--- src/rtl/axioma_adc_trigger.sv ---
// axioma_adc_trigger
//
// ADC auto-trigger source selector and event arbiter. Selects one of eight
// trigger sources (ADTS encoding), detects rising edges of the selected flag,
// holds at most one pending trigger while the ADC is converting, flags lost
// events as overruns and counts issued triggers.
//
// Ports:
//   clk, reset_n          clock, asynchronous active-low reset
//   aden, adate           ADC enable / auto-trigger enable; both 1 = armed
//   adts[2:0]             trigger source select
//   adc_busy, adc_done    ADC status: converting / one-cycle completion pulse
//   src_*                 trigger source flags (levels)
//   overrun_clr           clears the sticky overrun flag
//   adc_trigger           registered one-cycle trigger pulse to the ADC
//   trig_pending          a trigger is held waiting for the ADC
//   overrun               sticky: an event was lost
//   trig_count[7:0]       wrapping count of issued triggers
//
// Build option: define AXIOMA_ADC_TRIG_SYNC_EN to pass src_int0 through a
// 2-flop synchronizer (adds two cycles of INT0 latency).

module axioma_adc_trigger (
  input  logic       clk,
  input  logic       reset_n,
  input  logic       aden,
  input  logic       adate,
  input  logic [2:0] adts,
  input  logic       adc_busy,
  input  logic       adc_done,
  input  logic       src_acomp,
  input  logic       src_int0,
  input  logic       src_t0_compa,
  input  logic       src_t0_ovf,
  input  logic       src_t1_compb,
  input  logic       src_t1_ovf,
  input  logic       src_t1_capt,
  input  logic       overrun_clr,
  output logic       adc_trigger,
  output logic       trig_pending,
  output logic       overrun,
  output logic [7:0] trig_count
);

  logic       int0_sel;
  logic [7:0] src_vec;
  logic       sel;
  logic       adts_changed;
  logic       event_det;
  logic       armed;
  logic       busy_eff;
  logic       issue;
  logic       overrun_set;

  logic [2:0] adts_q,    adts_d;
  logic       prev_q,    prev_d;
  logic       guard_q,   guard_d;
  logic       pending_q, pending_d;
  logic       trig_q,    trig_d;
  logic       overrun_q, overrun_d;
  logic [7:0] count_q,   count_d;

`ifdef AXIOMA_ADC_TRIG_SYNC_EN
  logic int0_s1_q, int0_s2_q;

  always_ff @(posedge clk or negedge reset_n) begin
    if (!reset_n) begin
      int0_s1_q <= 1'b0;
      int0_s2_q <= 1'b0;
    end else begin
      int0_s1_q <= src_int0;
      int0_s2_q <= int0_s1_q;
    end
  end

  assign int0_sel = int0_s2_q;
`else
  assign int0_sel = src_int0;
`endif

  // Index 0 carries adc_done so free-running mode shares the select path.
  assign src_vec = {src_t1_capt, src_t1_ovf, src_t1_compb, src_t0_ovf,
                    src_t0_compa, int0_sel, src_acomp, adc_done};
  assign sel     = src_vec[adts];

  assign adts_changed = (adts != adts_q);
  assign armed        = aden & adate;
  // guard bridges the cycle between issuing a trigger and the ADC going busy.
  assign busy_eff     = adc_busy | guard_q;

  always_comb begin
    if (adts_changed) begin
      event_det = 1'b0;
    end else if (adts == 3'd0) begin
      event_det = adc_done;
    end else begin
      event_det = sel & ~prev_q;
    end
  end

  always_comb begin
    adts_d      = adts;
    prev_d      = sel;
    issue       = 1'b0;
    overrun_set = 1'b0;
    pending_d   = pending_q;
    guard_d     = guard_q;

    if (!armed) begin
      pending_d = 1'b0;
      guard_d   = 1'b0;
    end else begin
      if (!busy_eff) begin
        if (pending_q) begin
          issue     = 1'b1;
          // A coincident event re-arms the pending slot.
          pending_d = event_det;
        end else if (event_det) begin
          issue = 1'b1;
        end
      end else if (event_det) begin
        if (pending_q) begin
          overrun_set = 1'b1;
        end else begin
          pending_d = 1'b1;
        end
      end

      if (issue) begin
        guard_d = 1'b1;
      end else if (adc_busy) begin
        guard_d = 1'b0;
      end
    end

    trig_d    = issue;
    overrun_d = overrun_set | (overrun_q & ~overrun_clr);
    count_d   = count_q + {7'd0, issue};
  end

  always_ff @(posedge clk or negedge reset_n) begin
    if (!reset_n) begin
      adts_q    <= 3'd0;
      prev_q    <= 1'b0;
      guard_q   <= 1'b0;
      pending_q <= 1'b0;
      trig_q    <= 1'b0;
      overrun_q <= 1'b0;
      count_q   <= 8'd0;
    end else begin
      adts_q    <= adts_d;
      prev_q    <= prev_d;
      guard_q   <= guard_d;
      pending_q <= pending_d;
      trig_q    <= trig_d;
      overrun_q <= overrun_d;
      count_q   <= count_d;
    end
  end

  assign adc_trigger  = trig_q;
  assign trig_pending = pending_q;
  assign overrun      = overrun_q;
  assign trig_count   = count_q;

endmodule

--- config.mk ---
export PLATFORM = asap7
export DESIGN_NAME = axioma_adc_trigger
export DESIGN_NICKNAME = d
export VERILOG_FILES = /design/src/rtl/axioma_adc_trigger.sv
export SDC_FILE = /design/constraint.sdc
export NUM_CORES = 1
export LEC_CHECK = 0
export BUFFER_PORTS_ARGS = -buffer_cell BUFx2_ASAP7_75t_R
export CAP_MARGIN = 15
export CORE_MARGIN = 1.5
export CORE_UTILIZATION = 35
export CORNER = BC
export CTS_CLUSTER_SIZE = 25
export DETAILED_ROUTE_END_ITERATION = 6
export PLACE_DENSITY_LB_ADDON = 0.25
export SLEW_MARGIN = 10
export SYNTH_ARGS = -nofsm -noshare
export SYNTH_HDL_FRONTEND = slang
export SYNTH_SLANG_ARGS = --single-unit
--- constraint.sdc ---
# times in ps, capacitances in fF
create_clock -name clk -period 320 [get_ports clk]
set_input_delay 16 -clock clk [delete_from_list [all_inputs] [get_ports clk]]
set_output_delay 16 -clock clk [all_outputs]
set_load 2 [all_outputs]
### After elaboration in Yosys (flattened, before gate mapping)

Cells that the tools add are included.

* input port bits: 17
* bits in registers: 16
* output and inout bits: 11
* logic and storage cells: 40

* reductions and logical operators: 1
* $add $sub $neg: 1
* $lt $le $gt $ge: 1
* multiplexer cells: 20
* equality and inequality tests: 3
* bitwise operators: 7

Operators by type and width (count)
* two-way mux 1 bit: 19
* adder 8 x 1 -> 8 bit: 1
* < comparator 3 x 4 -> 1 bit, second input constant: 1
* bitwise AND 1 bit: 3
* binary-select mux 1 bit (select 3 bit): 1
* zero test 3 bit: 1
* inequality test 3 x 2 -> 1 bit, second input constant: 1
* inequality test 3 bit: 1
* inequality test 3 bit, second input constant: 1
* inverter 1 bit: 2
* bitwise OR 1 bit: 2

### Longest topological paths before layout

Gate-level depths: netlist of the first run.

* depth in word-level cells: 11
* mapped depth: 8
* depth with buffers taken out: 7

### Least setup slack after synthesis of the first run

No wires, ideal clock.

* kind: register -> register
* from: register adts_q[2]
* to: register count_q[7], in the netlist trig_count[7]
* cell stages (with the launch flop): 8
* buffers on the path: 0
* setup slack: 114.6 ps
* period minus slack after synthesis: 205.4 ps
* setup time: 15.3 ps
* data required time: 304.7 ps
* data arrival time: 190.1 ps
* cells stage by stage: DFFASRHQNx1 > XNOR2x1 > OR3x1 > OR3x1 > OR3x1 > AND2x4 > OR5x1 > XNOR2x1

* cells in the longest elaborated chain, start to end: 8

RTL lines
* start: declaration: RTL line 55 `logic [2:0] adts_q, adts_d;`
* start signal: assignment: RTL line 151 `adts_q <= adts_d;`
* inequality test 3 bit: RTL line 86 `assign adts_changed = (adts != adts_q);`
* two-way mux 1 bit: RTL line 92 `if (adts_changed) begin`
* two-way mux 1 bit: RTL line 118 `end else if (event_det) begin`
* two-way mux 1 bit: RTL line 114 `if (pending_q) begin`
* two-way mux 1 bit: RTL line 113 `if (!busy_eff) begin`
* two-way mux 1 bit (2 in series): RTL line 109 `if (!armed) begin`
* adder 8 x 1 -> 8 bit: RTL line 138 `count_d = count_q + {7'd0, issue};`
* net count_d[7]: RTL line 61 `logic [7:0] count_q, count_d;`
* end signal: assignment: RTL line 157 `count_q <= count_d;`
* end: declaration: RTL line 61

The timed path passes the listed nets, and every way through them passes these cells. The select of a mux whose other input is x is not followed.
A chain may end at the register's enable or synchronous reset.

### Worst setup path in the final report of the first run

* from: register adts_q[1]
* to: register count_q[7], in the netlist trig_count[7]

Same word-level chain as after synthesis.

==> impl_metrics.ini, run 1 <==
[routing]
num_vias = 901
wl_m4_um = 23
viasPerCell = 4.818
dr_wl_m3_um = 110
wire_per_inst_um = 1.257
drc_errors = 0
wl_m2_um = 89
initialDrtViolationCount = 5
drt_wl_total_um = 235
postRouteAntennaNets = 0
drt-pass1-iter-count = 3

[critical_path]
path_cells = XNOR2x1 > OR3x1 > OR3x1 > OR3x1 > AND2x4 > OR5x1 > XNOR2x1
worst-setup-path-type = flop to flop
critPathMostFrequentCell = OR3x1
slowest_stage = DFFASRHQNx1
cp_max_fo = 6
timing.rr.start = adts_q[1]
crit_start = adts_q[1]
crit_arrival_ps = 231
required_ps = 339
endpoint_kind = flop
slowest_delay_ps = 46
startpoint_type = flop
rrSetupSlack_ps = 107

[hold_path]
hold_path_startpoint = adc_busy
hp-class = input pin to flop

[final_layout]
fin_cells = 187
fillCellCount = 200
fin_nets = 161
layout-drive-gt1-share_pct = 41.26
diodes = 0
area_growth_pct = 35.95
multi_input_comb_area_um2 = 6.022
area.sequential_um2 = 6.065

[power]
p_leak_nw = 9.002
p_int_uw = 114.0
p_per_area_nw_per_um2 = 9317
peakVddDrop_mv = 3.139
seq_power_share_pct = 42.0
switchingPower_uw = 52.99
switching_share_pct = 31.74
power_uw = 167.0
power_frac_clock_pct = 29.9
combPwrFrac_pct = 28.1

[global_routing]
grt_pass1_vias = 950
grt_pass1_wl_um = 402
grt-ovfl-total = 0
globalRouteTotalUtil_pct = 3.704
grt_max_degree = 17

[sta]
finClkSkew_ps = 2.132
finalCriticalPeriod_ps = 212.6
hold_violations = 0
slew_headroom_pct = 83.22
fmax_mhz = 4704
setup_slack_ps = 107.4
fin_tns_setup_ps = 0
tightestPinTransition_ps = 53.69
maxSlewViolCount = 0
finalCritPeriodShare_pct = 66.43
rsz0062_at_grt = no
setup_viol = 0

[synth]
syn-cell-area_um2 = 13.18
ys_seq_area_share_pct = 46.02
synthCells = 89
ys_ff_latch = 16
synth_area_per_cell_um2 = 0.1481
synth_cell_types = 25
ys_warn_count = 1

[die]
die_x_um = 9.136
die_area_um2 = 83.47
start_util_pct = 36.36
core_area_um2 = 36.25
rows = 22
io_pins = 28
die_h_um = 9.136

[placement]
dpl.hpwl_um = 196.9
placement.io_buffers = 27
post-place-ws_ps = 109.5
gp_congestion = 0.4797
dpl.cell_count = 173

[cts]
cts.sinks = 16
cts_buffer_depth = 2
cts_tree = built
post_cts_resized = 0
cts_buffers = 3
root_buffer = BUFx2
path_clk_slew_ps = 20
cts_setup_buffers = 0
h-tree-depth = 1
clock_latency_ps = 32

[flow_run]
drv_cap = 0

[status]
status = complete, no violations
synthesized netlist by cell type:
cell type    number  area [um2]
DFFASRHQNx1      16       6.065
INVx1            16      0.6998
NAND2x1           7      0.6124
XNOR2x1           7       1.225
AO21x1            5      0.4374
NOR2x1            5      0.4374
OR3x1             5      0.4374
OR4x2             4      0.4666
AND2x2            3      0.2624
XNOR2x2           3      0.4811
BUFx6f            2      0.2916
OAI21x1           2      0.2333
OR3x2             2      0.2041
AND2x4            1      0.1458
AND3x1            1     0.08748
AO33x2            1      0.1458
INVx2             1     0.05832
MAJx2             1      0.1312
NOR3x1            1      0.1604
OA21x2            1      0.1021
OAI22x1           1      0.1458
OR2x2             1     0.08748
OR4x1             1      0.1021
OR5x1             1      0.1166
TIEHIx1           1     0.04374
sequential cells by signal, indices dropped and copies added (netlist names):
register      count
adts_q            3
trig_count        8
trig_pending      1
adc_trigger       1
guard_q           1
prev_q            1
overrun           1
kinds of logic (layout without fill, tap and decap cells):
family                     Yosys count  after routing  synth area share, %
DFF                                 16             16                46.02
adders and majority gates            1              1               0.9956
xor gates and xnor gates            10             10                12.94
AOI/OAI and AO/OA                   10             10                8.075
buffers and inverters               19             58                7.965
other                                1             16               0.3319
and+or+nand+nor                     32             32                23.67
worst paths after layout:
path,to,cells after the start
max,trig_count[7],7
min,guard_q,3
max reg2reg,trig_count[7],7
min reg2reg,overrun,1
max in group asynchronous,trig_count[6],3
min in group asynchronous,adc_trigger,3
final cells by class:
class | instances | area share (%)
flip-flops and latches | 16 | 33.85
clock buffers | 4 | 2.197
well taps | 44 | 7.160
repair buffers | 37 | 15.05
tie cells | 16 | 3.906
inverters | 17 | 4.231
multi-input cells | 53 | 33.60
timing repair:
action / in CTS / in global routing
endpoints found under the setup margin: 0 / 0
hold buffers: 10 / 0
hold endpoints to repair: 21 / 0
power groups by stage:
stage	logic [mW]	registers [mW]	clock network, mW
2_1_floorplan	0.0309	0.0709	0
3_3_place_gp	0.0444	0.0718	0
3_5_place_dp	0.0446	0.0720	0
4_1_cts	0.0473	0.0703	0.0514
5_1_grt	0.0493	0.0709	0.0537
6_report	0.0469	0.0702	0.0499
metal layers:
metal	track usage, %	share of wire (%)	vias to the layer above
M4	2.236	9.8	15
M5	2.022	5.1	0
M3	7.023	47	47
M6	0	0	0
M2	6.961	38	472
M1	-	-	367
M7	0	0	-
cells in the final DEF (no fill, tap or decap), types with 4 or more instances in the layout:
master,synthesis,final
AO21x1,5,5
BUFx2,0,40
DFFASRHQNx1,16,16
INVx1,16,16
NAND2x1,7,7
NOR2x1,5,5
OR3x1,5,5
OR4x2,4,4
TIEHIx1,1,16
XNOR2x1,7,7
worst max-delay path, delay by kind of cell (launching register included):
family        cells  cell delay [ps]
xor+xnor          2               27
flops             1               46
simple gates      5              125
stage by stage:
stage / hold slack, ps / utilization, % / instance area (um2)
floorplan: -0.9035 / - / 13.84
global placement: 22.17 / 46.34 / 16.80
detailed placement: 22.27 / 46.34 / 16.80
CTS: 1.142 / 49.44 / 17.92
global route: 1.183 / 49.44 / 17.92
finish: 2.178 / 49.44 / 17.92
No activity file was read; power rests on OpenSTA's default activity.
==> run 2: changes to the inputs <==
--- a/config.mk
+++ b/config.mk
@@ -5,6 +5,7 @@
 export SDC_FILE = /design/constraint.sdc
 export NUM_CORES = 1
 export LEC_CHECK = 0
+export ABC_AREA = 1
 export BUFFER_PORTS_ARGS = -buffer_cell BUFx2_ASAP7_75t_R
 export CAP_MARGIN = 15
 export CORE_MARGIN = 1.5
==> constraint.sdc (replaced) <==
# times in ps, capacitances in fF
create_clock -name clk -period 210 [get_ports clk]
set_input_delay 10.5 -clock clk [delete_from_list [all_inputs] [get_ports clk]]
set_output_delay 10.5 -clock clk [all_outputs]
set_load 2 [all_outputs]
==> run 2 against run 1 <==
  * Non-clock buffer count is 2 higher
  * Synthesized area rose by 17%
  * Critical path type unchanged
  * Cell count increased by 19%
==> impl_metrics.ini, run 2 <==
[status]
status = complete, no violations

[die]
start_util_pct = 36.10
die_x_um = 9.635
io_pins = 28
die_h_um = 9.635
core_area_um2 = 42.69
rows = 24
die_area_um2 = 92.83

[cts]
cts.sinks = 16
cts_buffers = 3
post_cts_resized = 0
cts_tree = built
clock_latency_ps = 33
root_buffer = BUFx2
path_clk_slew_ps = 22
cts_buffer_depth = 2
h-tree-depth = 1

[final_layout]
layout-drive-gt1-share_pct = 35.06
area.sequential_um2 = 6.065
diodes = 0
fillCellCount = 238
area_growth_pct = 32.83
multi_input_comb_area_um2 = 7.611
fin_nets = 192
mostFrequentLayoutCell = BUFx2
layout_common_cells = 40 x BUFx2, 28 x INVx1, 19 x NOR2x1
utilization_pct = 47.95
largest_reg_flops = 8

[power]
combPwrFrac_pct = 31.0
peakVddDrop_mv = 2.399
p_int_uw = 163.3
p_per_area_nw_per_um2 = 12260
power_frac_clock_pct = 31.3
p_leak_nw = 10.15
seq_power_share_pct = 37.6
switchingPower_uw = 87.72
switching_share_pct = 34.95

[routing]
drt-pass1-iter-count = 2
wl_m4_um = 18
postRouteAntennaNets = 0
drc_errors = 0
wl_m2_um = 106
dr_wl_m3_um = 136
drt_wl_total_um = 281
initialDrtViolationCount = 13
viasPerCell = 4.883
wire_per_inst_um = 1.266
num_vias = 1084

[synth]
ys_seq_area_share_pct = 39.36
ys_ff_latch = 16
synth_area_per_cell_um2 = 0.1306
synth_cell_types = 24
yosysTopAreaCell = DFFASRHQNx1
synthCells = 118
yosysMostFrequentCell = INVx1
synthTopCellsByCount = 28 x INVx1, 19 x NOR2x1, 16 x DFFASRHQNx1
synth_top_flop_cell = DFFASRHQNx1
yosysTopAreaCellShare_pct = 39.36
ys_warn_count = 1
async_flop_share_pct = 100.0
synth.area.top_cells = DFFASRHQNx1 39%, NOR2x1 11%, AOI21x1 8.3%
syn-cell-area_um2 = 15.41

[sta]
fin_tns_setup_ps = 0
tightestPinTransition_ps = 52.89
rsz0062_at_grt = no
slew_headroom_pct = 83.47
finalCritPeriodShare_pct = 92.04
fmax_mhz = 5174
maxSlewViolCount = 0
finClkSkew_ps = 2.728
setup_viol = 0
finalCriticalPeriod_ps = 193.3
hold_violations = 0

[global_routing]
grt_max_degree = 17
globalRouteTotalUtil_pct = 3.934
grt_pass1_vias = 1132
grt_pass1_wl_um = 471
grt-ovfl-total = 0

[critical_path]
worst_r2r_path_depth = 8
required_ps = 231
worst-setup-path-type = flop to flop
crit_arrival_ps = 215
endpoint_kind = flop
startpoint_type = flop
cp_max_fo = 4

[placement]
gp_congestion = 0.4912
dpl.hpwl_um = 239.5
placement.io_buffers = 27

[hold_path]
whs_path_depth = 4
hp-class = input pin to flop

[flow_run]
drv_cap = 0
run 2: through the flow:
step	setup WS, ps	hold WS [ps]	cells	instance area (um2)	power (mW)
floorplan	24.14	-6.404	133	16.07	0.1517
global placement	7.751	17.07	208	19.35	0.1711
detailed placement	5.524	17.38	208	19.35	0.1716
CTS	15.55	1.123	222	20.47	0.2533
global route	11.90	0.2771	222	20.47	0.2609
finish	16.71	0.9767	222	20.47	0.2510
run 2: critical path, cell delays in order, from the launching register on:
cell and delay (ps):
DFFASRHQNx1 44, XOR2x2 26, AND3x1 23, OAI21x1 14
AOI21x1 22, NAND2x2 10, BUFx3 16, OAI21x1 8
OA21x2 18
run 2: what timing repair did:
action,CTS,global route
hold buffers,10,0
endpoints found under the hold margin,22,0
endpoints found under the setup margin,0,0
setup buffers,0,0
run 2: power by group through the flow:
stage          Combinational (mW)  Sequential [mW]  Clock (mW)
2_1_floorplan              0.0551           0.0966           0
4_1_cts                    0.0787           0.0945      0.0801
5_1_grt                    0.0819           0.0949      0.0841
3_5_place_dp               0.0745           0.0971           0
3_3_place_gp               0.0741           0.0970           0
6_report                   0.0778           0.0945      0.0787
run 2: cell families (layout without fill, tap and decap cells):
family                    after synthesis  in the layout  share of synthesized area, %
AOI/OAI and AO/OA                      25             25                         19.11
DFF                                    16             16                         39.36
other                                   1             16                        0.2838
xor gates and xnor gates                7              7                         7.285
and+or+nand+nor                        36             36                         22.99
buffers and inverters                  33             74                         10.97
run 2: path summary, 6_finish.rpt:
path / start / to / slack [ps]
worst max register to register: adts_q[0] / trig_count[2] / 17
max in group asynchronous: reset_n / prev_q / 193
worst min register to register: guard_q / guard_q / 46
min in group asynchronous: reset_n / trig_count[4] / 2
worst min-delay path: overrun_clr / overrun / 1
worst max-delay path: adts_q[0] / trig_count[2] / 17
run 2: area by class of cell:
class | count | share of cell area (%)
multi-input cells | 68 | 37.18
repair buffers | 39 | 14.03
well taps | 48 | 6.838
clock buffers | 4 | 1.923
inverters | 31 | 6.980
flip-flops and latches | 16 | 29.63
tie cells | 16 | 3.419
run 2: layer usage:
metal / vias to the layer above / GRT usage (%) / part of all wire (%)
M6: 0 / 0 / 0
M7: - / 0 / 0
M1: 449 / - / -
M2: 580 / 8.016 / 38
M4: 21 / 1.667 / 6.4
M5: 0 / 1.449 / 6.8
M3: 34 / 7.996 / 48
==> run 3: changes to the inputs <==
--- a/config.mk
+++ b/config.mk
@@ -8,10 +8,12 @@
 export ABC_AREA = 1
 export BUFFER_PORTS_ARGS = -buffer_cell BUFx2_ASAP7_75t_R
 export CAP_MARGIN = 15
+export CELL_PAD_IN_SITES_DETAIL_PLACEMENT = 1
+export CELL_PAD_IN_SITES_GLOBAL_PLACEMENT = 1
 export CORE_MARGIN = 1.5
 export CORE_UTILIZATION = 35
 export CORNER = BC
-export CTS_CLUSTER_SIZE = 25
+export CTS_CLUSTER_SIZE = 24
 export DETAILED_ROUTE_END_ITERATION = 6
 export PLACE_DENSITY_LB_ADDON = 0.25
 export SLEW_MARGIN = 10
==> run 3 against run 2 <==
  * Count of clock-buffer cells in the layout is the same
  * First-iteration DRC count grew 38%
  * Wire length grew 8.2%
  * Cell area shrank 0.43%
  * Sequential share of layout area grew 0.13 points
  * Combinational power is essentially flat
  * Clock skew shrank 0.29 ps
  * Critical path depth is the same
  * Global-route usage grew 0.30 points
  * Critical endpoint unchanged
==> impl_metrics.ini, run 3 (synthesis gave the netlist of run 2 again) <==
[status]
status = complete, no violations

[routing]
num_vias = 1092
drt_wl_total_um = 304
wire_per_inst_um = 1.376
drt-pass1-iter-count = 3
postRouteAntennaNets = 0
initialDrtViolationCount = 18
viasPerCell = 4.941
drc_errors = 0

[power]
switchingPower_uw = 87.40
p_per_area_nw_per_um2 = 12280
seq_power_share_pct = 37.7
p_leak_nw = 10.09
peakVddDrop_mv = 3.259
combPwrFrac_pct = 31.0
switching_share_pct = 34.92
p_int_uw = 162.8
power_frac_clock_pct = 31.2

[die]
die_area_um2 = 92.83
io_pins = 28
die_h_um = 9.635
die_x_um = 9.635
core_area_um2 = 42.69
start_util_pct = 36.10
rows = 24

[sta]
finClkSkew_ps = 2.443
fmax_mhz = 5152
finalCritPeriodShare_pct = 92.42
finalCriticalPeriod_ps = 194.1
maxSlewViolCount = 0
setup_viol = 0
rsz0062_at_grt = no
fin_tns_setup_ps = 0
slew_headroom_pct = 82.81
hold_slack_ps = 1.623
hold_violations = 0
tightestPinTransition_ps = 55.02

[critical_path]
crit_family = compound AO/OA/AOI/OAI gates
slowest_delay_ps = 43
timing.rr.start = adts_q[0]
required_ps = 232
regToRegEndpoint = trig_count[2]
startpoint_type = flop
slowest_stage = DFFASRHQNx1
worst_r2r_path_depth = 8
path_cells = XOR2x2 > AND3x1 > OAI21x1 > AOI21x1 > NAND2x2 > BUFx3 > OAI21x1 > OA21x2
rrSetupSlack_ps = 16
critPathMostFrequentCell = OAI21x1
path_buf_inv = 1
worst-setup-path-type = flop to flop
endpoint_kind = flop
cp_max_fo = 4
crit_arrival_ps = 216
crit_start = adts_q[0]

[global_routing]
grt_pass1_wl_um = 487
grt_pass1_vias = 1123
globalRouteTotalUtil_pct = 4.233
grt_max_degree = 17
grt-ovfl-total = 0

[flow_run]
drv_cap = 0

[cts]
cts.sinks = 16
cts_setup_buffers = 0
cts_buffers = 3
cts_buffer_depth = 2
h-tree-depth = 1
clock_latency_ps = 32
cts_tree = built
path_clk_slew_ps = 22
root_buffer = BUFx2

[hold_path]
hp-class = input pin to flop
hold_end = adts_q[0]
whs_path_depth = 2
hold_path_startpoint = adts[0]

[final_layout]
mostFrequentLayoutCell = BUFx2
area_growth_pct = 32.26
layout_common_cells = 40 x BUFx2, 28 x INVx1, 19 x NOR2x1
largest_reg_flops = 8
layout-drive-gt1-share_pct = 34.68
diodes = 0
fin_nets = 191

[placement]
dpl.hpwl_um = 261.2
placement.io_buffers = 27
gp_congestion = 0.4787
run 3: repair_timing:
action,4_1_cts,5_1_grt
endpoints found under the setup margin,0,0
hold endpoints to repair,22,0
resized for setup,0,0
hold buffers,10,0
run 3: layout make-up:
| type | instances | area [um2] |
|---|---|---|
| clock buffers | 4 | 0.3937 |
| flip-flops and latches | 16 | 6.065 |
| repair buffers | 38 | 2.785 |
| multi-input cells | 68 | 7.611 |
| well taps | 48 | 1.400 |
| fillers | 320 | 22.31 |
| tie cells | 16 | 0.6998 |
| inverters | 31 | 1.429 |
run 3: layer usage:
| layer | vias up | track usage [%] | wire (um) |
|---|---|---|---|
| M1 | 447 | - | - |
| M2 | 577 | 8.852 | 121 |
| M3 | 52 | 8.446 | 144 |
| M4 | 16 | 1.982 | 23 |
| M5 | 0 | 1.309 | 16 |
| M6 | 0 | 0 | 0 |
| M7 | - | 0 | 0 |
run 3: power by group through the flow:
stage / logic, mW / clock network [mW] / registers [mW]
finish: 0.0777 / 0.0782 / 0.0944
global route: 0.0815 / 0.0811 / 0.0949
CTS: 0.0786 / 0.0794 / 0.0945
detailed placement: 0.0742 / 0 / 0.0971
global placement: 0.0736 / 0 / 0.0970
floorplan: 0.0551 / 0 / 0.0966
run 3: worst max-delay path by stage:
stage | endpoint | slack, ps | cells past startpoint
2_1_floorplan | trig_count[3] | 24 | 7
3_3_place_gp | trig_count[1] | 7 | 11
3_5_place_dp | trig_count[5] | 2 | 10
4_1_cts | trig_count[2] | 15 | 8
5_1_grt | trig_count[2] | 9 | 8
6_report | trig_count[2] | 16 | 8
run 3: metrics by stage:
step                instances  setup WS, ps  area [um2]  utilization [%]  total power, mW
finish                    221         15.91       20.38            47.75           0.2503
global route              221         8.800       20.38            47.75           0.2575
CTS                       221         15.23       20.38            47.75           0.2524
detailed placement        207         1.854       19.26            45.12           0.1713
global placement          207         6.763       19.26            45.12           0.1706
floorplan                 133         24.14       16.07                -           0.1517
